File: src/rtl/load_store_unit.sv
// RV32I load/store initiator for a word-indexed data memory with combinational read.
// Optional macro LSU_MISALIGN_CHECK_EN: report misaligned accesses instead of forcing low address bits.
module load_store_unit #(
  parameter int unsigned MEM_WORDS = 256
) (
  input  logic        clk_i,
  input  logic        rst_ni,
  input  logic        req_valid_i,
  output logic        req_ready_o,
  input  logic        req_we_i,
  input  logic [2:0]  req_funct3_i,
  input  logic [31:0] req_addr_i,
  input  logic [31:0] req_wdata_i,
  output logic        resp_valid_o,
  output logic [31:0] resp_rdata_o,
  output logic [1:0]  resp_err_o,
  output logic [31:0] mem_addr_o,
  output logic [31:0] mem_data_o,
  output logic        mem_we_o,
  input  logic [31:0] mem_q_i
);

  localparam int unsigned DW = 32;
  localparam logic [1:0] ERR_OK       = 2'b00;
  localparam logic [1:0] ERR_MISALIGN = 2'b01;
  localparam logic [1:0] ERR_RANGE    = 2'b10;
  localparam logic [1:0] ERR_FUNCT3   = 2'b11;

  typedef enum logic [2:0] {
    S_IDLE,
    S_RD,
    S_WR,
    S_RESP,
    S_ERR
  } state_e;

  state_e state_q, state_d;

  logic [1:0]    off_q, off_d;
  logic [DW-1:0] wdata_q, wdata_d;
  logic [2:0]    funct3_q, funct3_d;
  logic          we_q, we_d;
  logic          req_ready_q, req_ready_d;
  logic          resp_valid_q, resp_valid_d;
  logic [DW-1:0] resp_rdata_q, resp_rdata_d;
  logic [1:0]    resp_err_q, resp_err_d;
  logic [DW-1:0] mem_addr_q, mem_addr_d;
  logic [DW-1:0] mem_data_q, mem_data_d;
  logic          mem_we_q, mem_we_d;

  logic          accept;
  logic          illegal;
  logic          misaligned;
  logic          out_of_range;
  logic [DW-1:0] eff_addr;
  logic [1:0]    req_err;

  // Extract and extend the addressed lane of a little-endian word.
  function automatic logic [DW-1:0] load_ext(input logic [2:0] f3, input logic [1:0] off,
                                             input logic [DW-1:0] w);
    logic [DW-1:0] sh;
    sh = w >> {off, 3'b000};
    case (f3)
      3'b000:  load_ext = {{24{sh[7]}}, sh[7:0]};
      3'b100:  load_ext = {24'h0, sh[7:0]};
      3'b001:  load_ext = {{16{sh[15]}}, sh[15:0]};
      3'b101:  load_ext = {16'h0, sh[15:0]};
      default: load_ext = w;
    endcase
  endfunction

  // Replace the addressed byte/half lane of the old word with the store data.
  function automatic logic [DW-1:0] merge(input logic [2:0] f3, input logic [1:0] off,
                                          input logic [DW-1:0] old, input logic [DW-1:0] wd);
    logic [DW-1:0] mask;
    case (f3)
      3'b000:  mask = 32'h0000_00FF << {off, 3'b000};
      3'b001:  mask = 32'h0000_FFFF << {off, 3'b000};
      default: mask = 32'hFFFF_FFFF;
    endcase
    merge = (old & ~mask) | ((wd << {off, 3'b000}) & mask);
  endfunction

  // Request classification on the incoming (not yet latched) request.
  always_comb begin
    illegal    = req_we_i ? (req_funct3_i > 3'b010)
                          : (req_funct3_i == 3'b011 || req_funct3_i[2:1] == 2'b11);
    misaligned = (req_funct3_i[1:0] == 2'b01 && req_addr_i[0]) ||
                 (req_funct3_i[1:0] == 2'b10 && req_addr_i[1:0] != 2'b00);
    eff_addr   = req_addr_i;
`ifndef LSU_MISALIGN_CHECK_EN
    if (req_funct3_i[1:0] == 2'b10) begin
      eff_addr = req_addr_i & ~32'h3;
    end else if (req_funct3_i[1:0] == 2'b01) begin
      eff_addr = req_addr_i & ~32'h1;
    end
`endif
    out_of_range = ({2'b00, eff_addr[31:2]} >= DW'(MEM_WORDS));
    if (illegal) begin
      req_err = ERR_FUNCT3;
`ifdef LSU_MISALIGN_CHECK_EN
    end else if (misaligned) begin
      req_err = ERR_MISALIGN;
`endif
    end else if (out_of_range) begin
      req_err = ERR_RANGE;
    end else begin
      req_err = ERR_OK;
    end
  end

  assign accept = req_valid_i && req_ready_q;

  // Next-state and registered-output logic.
  always_comb begin
    state_d      = state_q;
    off_d        = off_q;
    wdata_d      = wdata_q;
    funct3_d     = funct3_q;
    we_d         = we_q;
    mem_addr_d   = mem_addr_q;
    mem_data_d   = mem_data_q;
    resp_rdata_d = '0;
    resp_err_d   = ERR_OK;

    case (state_q)
      S_IDLE: begin
        if (accept) begin
          off_d      = eff_addr[1:0];
          wdata_d    = req_wdata_i;
          funct3_d   = req_funct3_i;
          we_d       = req_we_i;
          mem_addr_d = {2'b00, eff_addr[31:2]};
          if (req_err != ERR_OK) begin
            state_d    = S_ERR;
            resp_err_d = req_err;
          end else if (req_we_i && req_funct3_i == 3'b010) begin
            state_d    = S_WR;
            mem_data_d = req_wdata_i;
          end else begin
            state_d = S_RD;
          end
        end
      end
      S_RD: begin
        if (we_q) begin
          state_d    = S_WR;
          mem_data_d = merge(funct3_q, off_q, mem_q_i, wdata_q);
        end else begin
          state_d      = S_RESP;
          resp_rdata_d = load_ext(funct3_q, off_q, mem_q_i);
        end
      end
      S_WR:    state_d = S_RESP;
      S_RESP:  state_d = S_IDLE;
      S_ERR:   state_d = S_IDLE;
      default: state_d = S_IDLE;
    endcase

    req_ready_d  = (state_d == S_IDLE);
    resp_valid_d = (state_d == S_RESP) || (state_d == S_ERR);
    mem_we_d     = (state_d == S_WR);
  end

  always_ff @(posedge clk_i or negedge rst_ni) begin
    if (!rst_ni) begin
      state_q <= S_IDLE;
    end else begin
      state_q <= state_d;
    end
  end

  always_ff @(posedge clk_i or negedge rst_ni) begin
    if (!rst_ni) begin
      off_q        <= '0;
      wdata_q      <= '0;
      funct3_q     <= '0;
      we_q         <= 1'b0;
      req_ready_q  <= 1'b0;
      resp_valid_q <= 1'b0;
      resp_rdata_q <= '0;
      resp_err_q   <= ERR_OK;
      mem_addr_q   <= '0;
      mem_data_q   <= '0;
      mem_we_q     <= 1'b0;
    end else begin
      off_q        <= off_d;
      wdata_q      <= wdata_d;
      funct3_q     <= funct3_d;
      we_q         <= we_d;
      req_ready_q  <= req_ready_d;
      resp_valid_q <= resp_valid_d;
      resp_rdata_q <= resp_rdata_d;
      resp_err_q   <= resp_err_d;
      mem_addr_q   <= mem_addr_d;
      mem_data_q   <= mem_data_d;
      mem_we_q     <= mem_we_d;
    end
  end

  assign req_ready_o  = req_ready_q;
  assign resp_valid_o = resp_valid_q;
  assign resp_rdata_o = resp_rdata_q;
  assign resp_err_o   = resp_err_q;
  assign mem_addr_o   = mem_addr_q;
  assign mem_data_o   = mem_data_q;
  assign mem_we_o     = mem_we_q;

endmodule
File: config.mk
export PLATFORM = asap7
export DESIGN_NAME = load_store_unit
export DESIGN_NICKNAME = d
export VERILOG_FILES = /design/src/rtl/load_store_unit.sv
export SDC_FILE = /design/constraint.sdc
export NUM_CORES = 1
export LEC_CHECK = 0
export BUFFER_PORTS_ARGS = -buffer_cell BUFx2_ASAP7_75t_R
export CAP_MARGIN = 15
export CORE_MARGIN = 1
export CORE_UTILIZATION = 30
export CORNER = BC
export CTS_CLUSTER_DIAMETER = 5
export DETAILED_ROUTE_END_ITERATION = 10
export PLACE_DENSITY = 0.56
export SLEW_MARGIN = 20
export SYNTH_ARGS = -nofsm -noshare
export SYNTH_HDL_FRONTEND = slang
export SYNTH_SLANG_ARGS = --single-unit
File: constraint.sdc
# times in ps, capacitances in fF
create_clock -name clk_i -period 250 [get_ports clk_i]
set_input_delay 50 -clock clk_i [delete_from_list [all_inputs] [get_ports clk_i]]
set_output_delay 50 -clock clk_i [all_outputs]
set_load 2 [all_outputs]
==> flow_summary.toml, run 1 <==
[run_status]
status = "complete, no violations"

[sta]
fmax_mhz = 4360
rsz0062_at_grt = "no"
worst_slew_pin_tran_ps = 119
drv_slew = 0
hold_viol = 0
post-route-min-period_ps = 229
timing.final.crit_share = 0.918
max_slew_margin = 0.630
setup-violations-final = 0
totalNegativeSetupSlack_ps = 0
skew_ps = 4.72

[global_route]
grt_max_degree = 52
global_route.usage.m3 = 0.173
grt_first_pass_wirelength_mm = 4.99
globalRoutem2Util = 0.186
first_global_vias = 8519
track_usage = 0.0857
busiest_layer = "M2"
groute.layer.m4.usage = 0.0331
globalRoute.totalOverflow = 0

[place]
detailed_place_hpwl_mm = 2.64
placement.cell_area_um2 = 142
place.port_buffers = 201
final_replace_weighted_congestion = 0.564

[logic_synthesis]
count_of_different_cell_masters_after_synthesis = 36
postSynthCellCount = 876
yosysWarnings = 1
async_reset_ff_frac = 1.00
synth_compound_area_frac = 0.301
postSynthAreaPerCell_um2 = 0.136
yosysSeqAreaShare = 0.441
predominant_post_synthesis_flop_cell = "DFFASRHQNx1_ASAP7_75t_R"
yosys.area_share.adder = 0
postSynthRegisterBits = 139
main_combinational_cell_family_by_area_after_synthesis = "compound AO/OA/AOI/OAI gates"
synth_xor_xnor_area_share = 0.00134
post_synthesis_simple_gate_area_fraction = 0.163
synth.cell_area_um2 = 119

[final_layout]
layout_commonest_cell = "BUFx2_ASAP7_75t_R"
most-common-layout-cells = "BUFx2_ASAP7_75t_R (221), DFFASRHQNx1_ASAP7_75t_R (139), TIEHIx1_ASAP7_75t_R (139)"
antenna_cells_inserted = 0
post_route_cells_drive_above_1_share = 0.469
finalInstanceArea_um2 = 149
final_nets = 1320
syn_to_final_growth_pct = 24.4

[die]
die_h_um = 21.9
die-area_um2 = 482
io-pin-count = 204
die_w_um = 21.9
std_cell_rows = 73
effective_utilization_at_floorplan = 0.305
fp.coreArea_um2 = 392

[routing]
wl_per_cell_um = 2.49
totalWireLength_mm = 3.43
antenna_violating_nets_post_route = 0
dr_total_vias = 9383
wire_length_the_detailed_router_placed_on_m2_mm = 1.27
drcViolationCount = 0
initial_drt_pass_iterations = 4
initialDrtViolationCount = 196
detail_route.vias_per_cell = 6.82
route.m3.wl_mm = 1.69
m4RoutedLength_um = 341

[clocking]
cts_hold_repair.buffers = 9
cts.repair_timing.setup_buffer_count = 0
cts_sinks = 139
tritoncts_clock_tree = "done"
path_clk_slew_ps = 12
cts.repair.resized = 0
clockBufferDepth = 2
cell_chosen_for_the_clock_root = "BUFx4_ASAP7_75t_R"
h_tree_levels = 4
cts_buffers = 17
worstSkewPairLatency_ps = 65

[power_and_ir_drop]
internal_power_w = 0.00280
power_per_cell_area_nw_per_um2 = 31100
power.clock.fraction = 0.184
power.switching_w = 0.00181
combPwrFrac = 0.543
leakage_power_summed_over_all_cells_nw = 78.5
max-vdd-ir-drop_v = 0.00730
p_sw_frac = 0.392
sequentialPowerShare = 0.272

[worst_setup_path]
kind_of_launch_point_of_the_worst_setup_path = "flip-flop"
crit_slowest_cell = "DFFASRHQNx1_ASAP7_75t_R"
cp_max_fo = 24
critPathMaxStageDelay_ps = 60
setup.worst_path.start = "state_q[1]"
cp_cell_sequence = "NAND2x2, OR4x1, OR3x2, BUFx3, OA211x2, AO21x2"
worst-endpoint-required_ps = 309
criticalPathCategory = "reg2reg"
cp-end-kind = "flip-flop"
reg2reg_from = "state_q[1]"
worst-endpoint-arrival_ps = 288

[hold_path]
worst_hold_path_type = "in2reg"
worst_hold_startpoint = "req_funct3_i[2]"

[job]
max-cap-violations = 0
[critical path, delay by kind of cell (launching register included)]
family                 cells  cell delay (ps)
DFF                        1               60
AOI/OAI and AO/OA          2               50
and+or+nand+nor            3               79
buffers and inverters      1               24
[layer usage]
metal  part of all wire  vias to the layer above
M1                    -                     3508
M2                 0.37                     5191
M3                 0.49                      565
M4                0.099                      119
M5                0.037                        0
M6                    0                        0
M7                    0                        -
[registers in the layout (all words and copies together) (netlist names)]
register	count
funct3_q	3
mem_addr_o	30
mem_data_o	32
mem_we_o	1
off_q	2
req_ready_o	1
resp_err_o	2
resp_rdata_o	32
resp_valid_o	1
state_q	2
wdata_q	32
we_q	1
[power groups by stage]
stage | Clock, W | Combinational [W] | Sequential, W
2_1_floorplan | 0 | 0.00205 | 0.00125
3_3_place_gp | 0 | 0.00249 | 0.00127
3_5_place_dp | 0 | 0.00250 | 0.00127
4_1_cts | 0.000866 | 0.00251 | 0.00126
5_1_grt | 0.000892 | 0.00262 | 0.00127
6_report | 0.000850 | 0.00251 | 0.00126
[stage by stage]
stage	power [W]	utilization	setup WS, ps	hold slack [ps]	instances
3_5_place_dp	0.00378	0.362	14.0	47.7	1324
6_report	0.00461	0.379	20.6	5.30	1376
5_1_grt	0.00479	0.379	15.3	0.262	1376
4_1_cts	0.00464	0.377	24.3	0.109	1365
3_3_place_gp	0.00377	0.362	14.9	47.8	1324
2_1_floorplan	0.00330	-	19.5	33.1	1015
[cell usage after synthesis, types with 7 or more instances]
cell / n / area share
DFFASRHQNx1_ASAP7_75t_R: 139 / 0.44
INVx1_ASAP7_75t_R: 125 / 0.046
AO21x1_ASAP7_75t_R: 124 / 0.091
AND2x2_ASAP7_75t_R: 116 / 0.085
OA211x2_ASAP7_75t_R: 67 / 0.065
BUFx2_ASAP7_75t_R: 59 / 0.036
OA21x2_ASAP7_75t_R: 53 / 0.045
OR3x1_ASAP7_75t_R: 27 / 0.020
NOR2x1_ASAP7_75t_R: 26 / 0.019
NAND2x1_ASAP7_75t_R: 21 / 0.015
AO21x2_ASAP7_75t_R: 19 / 0.016
OAI21x1_ASAP7_75t_R: 12 / 0.012
AO32x1_ASAP7_75t_R: 9 / 0.0088
AO211x2_ASAP7_75t_R: 8 / 0.016
AO22x1_ASAP7_75t_R: 8 / 0.0088
OA31x2_ASAP7_75t_R: 8 / 0.015
OR4x1_ASAP7_75t_R: 8 / 0.0068
OA22x2_ASAP7_75t_R: 7 / 0.0086
OR2x2_ASAP7_75t_R: 7 / 0.0051
[cell families after synthesis]
group	Yosys count
AOI/OAI and AO/OA	325
and+or+nand+nor	218
buffers and inverters	191
DFF	139
other	2
xor gates and xnor gates	1
[worst paths after layout]
check / end / slack (ps) / cells past startpoint
worst min register to register: mem_addr_o[29] / 48 / 2
max in group asynchronous: resp_err_o[0] / 144 / 4
min in group asynchronous: mem_we_o / 14 / 3
worst max-delay path: mem_data_o[26] / 21 / 6
worst min-delay path: funct3_q[2] / 5 / 2
worst max register to register: mem_data_o[26] / 21 / 6
[cell type report]
| type | count | area, um2 |
|---|---|---|
| Sequential cell | 139 | 52.7 |
| Fill cell | 2012 | 243 |
| Clock inverter | 11 | 1.21 |
| Inverter | 126 | 5.66 |
| Tap cell | 146 | 4.26 |
| Timing Repair Buffer | 248 | 18.8 |
| Tie cell | 141 | 6.17 |
| Multi-Input combinational cell | 544 | 55.7 |
| Clock buffer | 21 | 4.02 |
No activity file was read; power rests on OpenSTA's default activity.
==> run 2: changes to the inputs <==
--- a/config.mk
+++ b/config.mk
@@ -13,6 +13,7 @@
 export CTS_CLUSTER_DIAMETER = 5
 export DETAILED_ROUTE_END_ITERATION = 10
 export PLACE_DENSITY = 0.56
+export REMOVE_ABC_BUFFERS = 1
 export SLEW_MARGIN = 20
 export SYNTH_ARGS = -nofsm -noshare
 export SYNTH_HDL_FRONTEND = slang
==> constraint.sdc (replaced) <==
# times in ps, capacitances in fF
create_clock -name clk_i -period 265 [get_ports clk_i]
set_input_delay 53 -clock clk_i [delete_from_list [all_inputs] [get_ports clk_i]]
set_output_delay 53 -clock clk_i [all_outputs]
set_load 2 [all_outputs]
==> run 2 against run 1 <==
Net effect:
- clock skew shrank 0.59 ps
- clock-buffer cell count is the same
- die area is the same
- hold slack lost 0.94 ps
- core utilization shrank 0.071 points
- register-to-register slack gained 12 ps
- sequential power shrank 6%
- non-clock buffer count shrank 4
- first-iteration DRC count shrank 3.6%
- design area shrank 0.19%
- critical path type unchanged
- critical endpoint is now mem_data_o[23]
- highest routed layer unchanged
- total power shrank 5.2%
==> flow_summary.toml, run 2 (synthesis gave the netlist of run 1 again) <==
[worst_setup_path]
worst-endpoint-required_ps = 313
reg2reg_from = "funct3_q[1]"
crit_slowest_cell = "DFFASRHQNx1_ASAP7_75t_R"
reg2regPathDepth = 5
kind_of_launch_point_of_the_worst_setup_path = "flip-flop"
setup.worst_path.start = "funct3_q[1]"
critPathMaxStageDelay_ps = 53
cp_cell_sequence = "AND2x2, OAI21x1, NOR2x1, OA211x2, OA31x2"
cp-end-kind = "flip-flop"
worst-endpoint-arrival_ps = 280
criticalPathCategory = "reg2reg"
worst_r2r_end = "mem_data_o[23]"
cp-endpoint = "mem_data_o[23]"
cp_max_fo = 15
timing.reg2reg.setup_slack_ps = 32

[clocking]
h_tree_levels = 4
clockBufferDepth = 2
worstSkewPairLatency_ps = 64
cts_buffers = 17
cts_sinks = 139
cell_chosen_for_the_clock_root = "BUFx4_ASAP7_75t_R"
tritoncts_clock_tree = "done"
cts.repair_timing.setup_buffer_count = 0
path_clk_slew_ps = 13

[hold_path]
worst_hold_startpoint = "req_wdata_i[10]"
worst_hold_path_type = "in2reg"
holdPathStages = 2

[job]
max-cap-violations = 0

[final_layout]
syn_to_final_growth_pct = 24.2
most-common-layout-cells = "BUFx2_ASAP7_75t_R (218), DFFASRHQNx1_ASAP7_75t_R (139), TIEHIx1_ASAP7_75t_R (139)"
antenna_cells_inserted = 0
post_route_cells_drive_above_1_share = 0.467
final_nets = 1316
layoutNonFillerInstCount = 1372
fillCellCount = 2008
layout_commonest_cell = "BUFx2_ASAP7_75t_R"

[routing]
initialDrtViolationCount = 189
initial_drt_pass_iterations = 4
dr_total_vias = 9469
detail_route.vias_per_cell = 6.90
drcViolationCount = 0
wl_per_cell_um = 2.53
antenna_violating_nets_post_route = 0
totalWireLength_mm = 3.48

[die]
effective_utilization_at_floorplan = 0.305
die_h_um = 21.9
die_w_um = 21.9
fp.coreArea_um2 = 392
die-area_um2 = 482
std_cell_rows = 73
io-pin-count = 204

[sta]
hold_viol = 0
max_slew_margin = 0.645
fmax_mhz = 4290
post-route-min-period_ps = 233
final_worst_slack_ps = 32.2
worst_slew_pin_tran_ps = 114
holdWs_ps = 4.36
timing.final.crit_share = 0.879
setup-violations-final = 0
totalNegativeSetupSlack_ps = 0
skew_ps = 4.13
rsz0062_at_grt = "no"
drv_slew = 0

[place]
pre_cts_slack_ps = 22.7
detailed_place_hpwl_mm = 2.51
final_replace_weighted_congestion = 0.562
place.port_buffers = 201
dpl_cells = 1324

[global_route]
globalRoute.totalOverflow = 0
track_usage = 0.0874
grt_first_pass_wirelength_mm = 5.11
grt_max_degree = 61
first_global_vias = 8657

[power_and_ir_drop]
max-vdd-ir-drop_v = 0.00700
power_per_cell_area_nw_per_um2 = 29500
leakage_power_summed_over_all_cells_nw = 78.4

[run_status]
status = "complete, no violations"
run 2: repair_timing:
action                                 in CTS  in global routing
endpoints found under the hold margin      13                 12
resized for setup                           0                  0
hold buffers                                4                 12
run 2: area by class of cell:
| cell class | count | area, um2 | area share |
|---|---|---|---|
| Clock buffer | 21 | 3.98 | 0.0268 |
| Clock inverter | 11 | 1.21 | 0.00816 |
| Inverter | 126 | 5.66 | 0.0382 |
| Multi-Input combinational cell | 544 | 55.7 | 0.376 |
| Sequential cell | 139 | 52.7 | 0.355 |
| Tap cell | 146 | 4.26 | 0.0287 |
| Tie cell | 141 | 6.17 | 0.0416 |
| Timing Repair Buffer | 244 | 18.6 | 0.125 |
run 2: routing by layer:
| layer | track usage | wire (um) | up-vias | share of wire |
|---|---|---|---|---|
| M1 | - | - | 3500 | - |
| M2 | 0.200 | 1370 | 5279 | 0.39 |
| M3 | 0.162 | 1580 | 582 | 0.45 |
| M7 | 0 | 0 | - | 0 |
| M6 | 0 | 0 | 0 | 0 |
| M4 | 0.0376 | 367 | 108 | 0.11 |
| M5 | 0.0324 | 164 | 0 | 0.047 |
run 2: power breakdown:
part	switching [W]	internal, W
clock network	0.000358	0.000444
registers	0.000144	0.00104
logic	0.00123	0.00116
run 2: through the flow:
step / util / total power, W / area [um2]
global placement: 0.362 / 0.00357 / 142
CTS: 0.376 / 0.00438 / 147
finish: 0.379 / 0.00437 / 148
detailed placement: 0.362 / 0.00358 / 142
floorplan: - / 0.00308 / 120
global route: 0.379 / 0.00454 / 148
run 2: critical path, delay by kind of cell (launching register included):
| kind | cells | cell delay (ps) |
|---|---|---|
| compound gates | 3 | 84 |
| simple gates | 2 | 76 |
| flops | 1 | 53 |
run 2: worst min-delay path by stage:
stage	end	slack, ps
3_5_place_dp	mem_addr_o[17]	48
3_3_place_gp	mem_addr_o[20]	48
4_1_cts	wdata_q[13]	0.1
2_1_floorplan	funct3_q[0]	36
6_report	wdata_q[10]	4
5_1_grt	wdata_q[31]	0.4
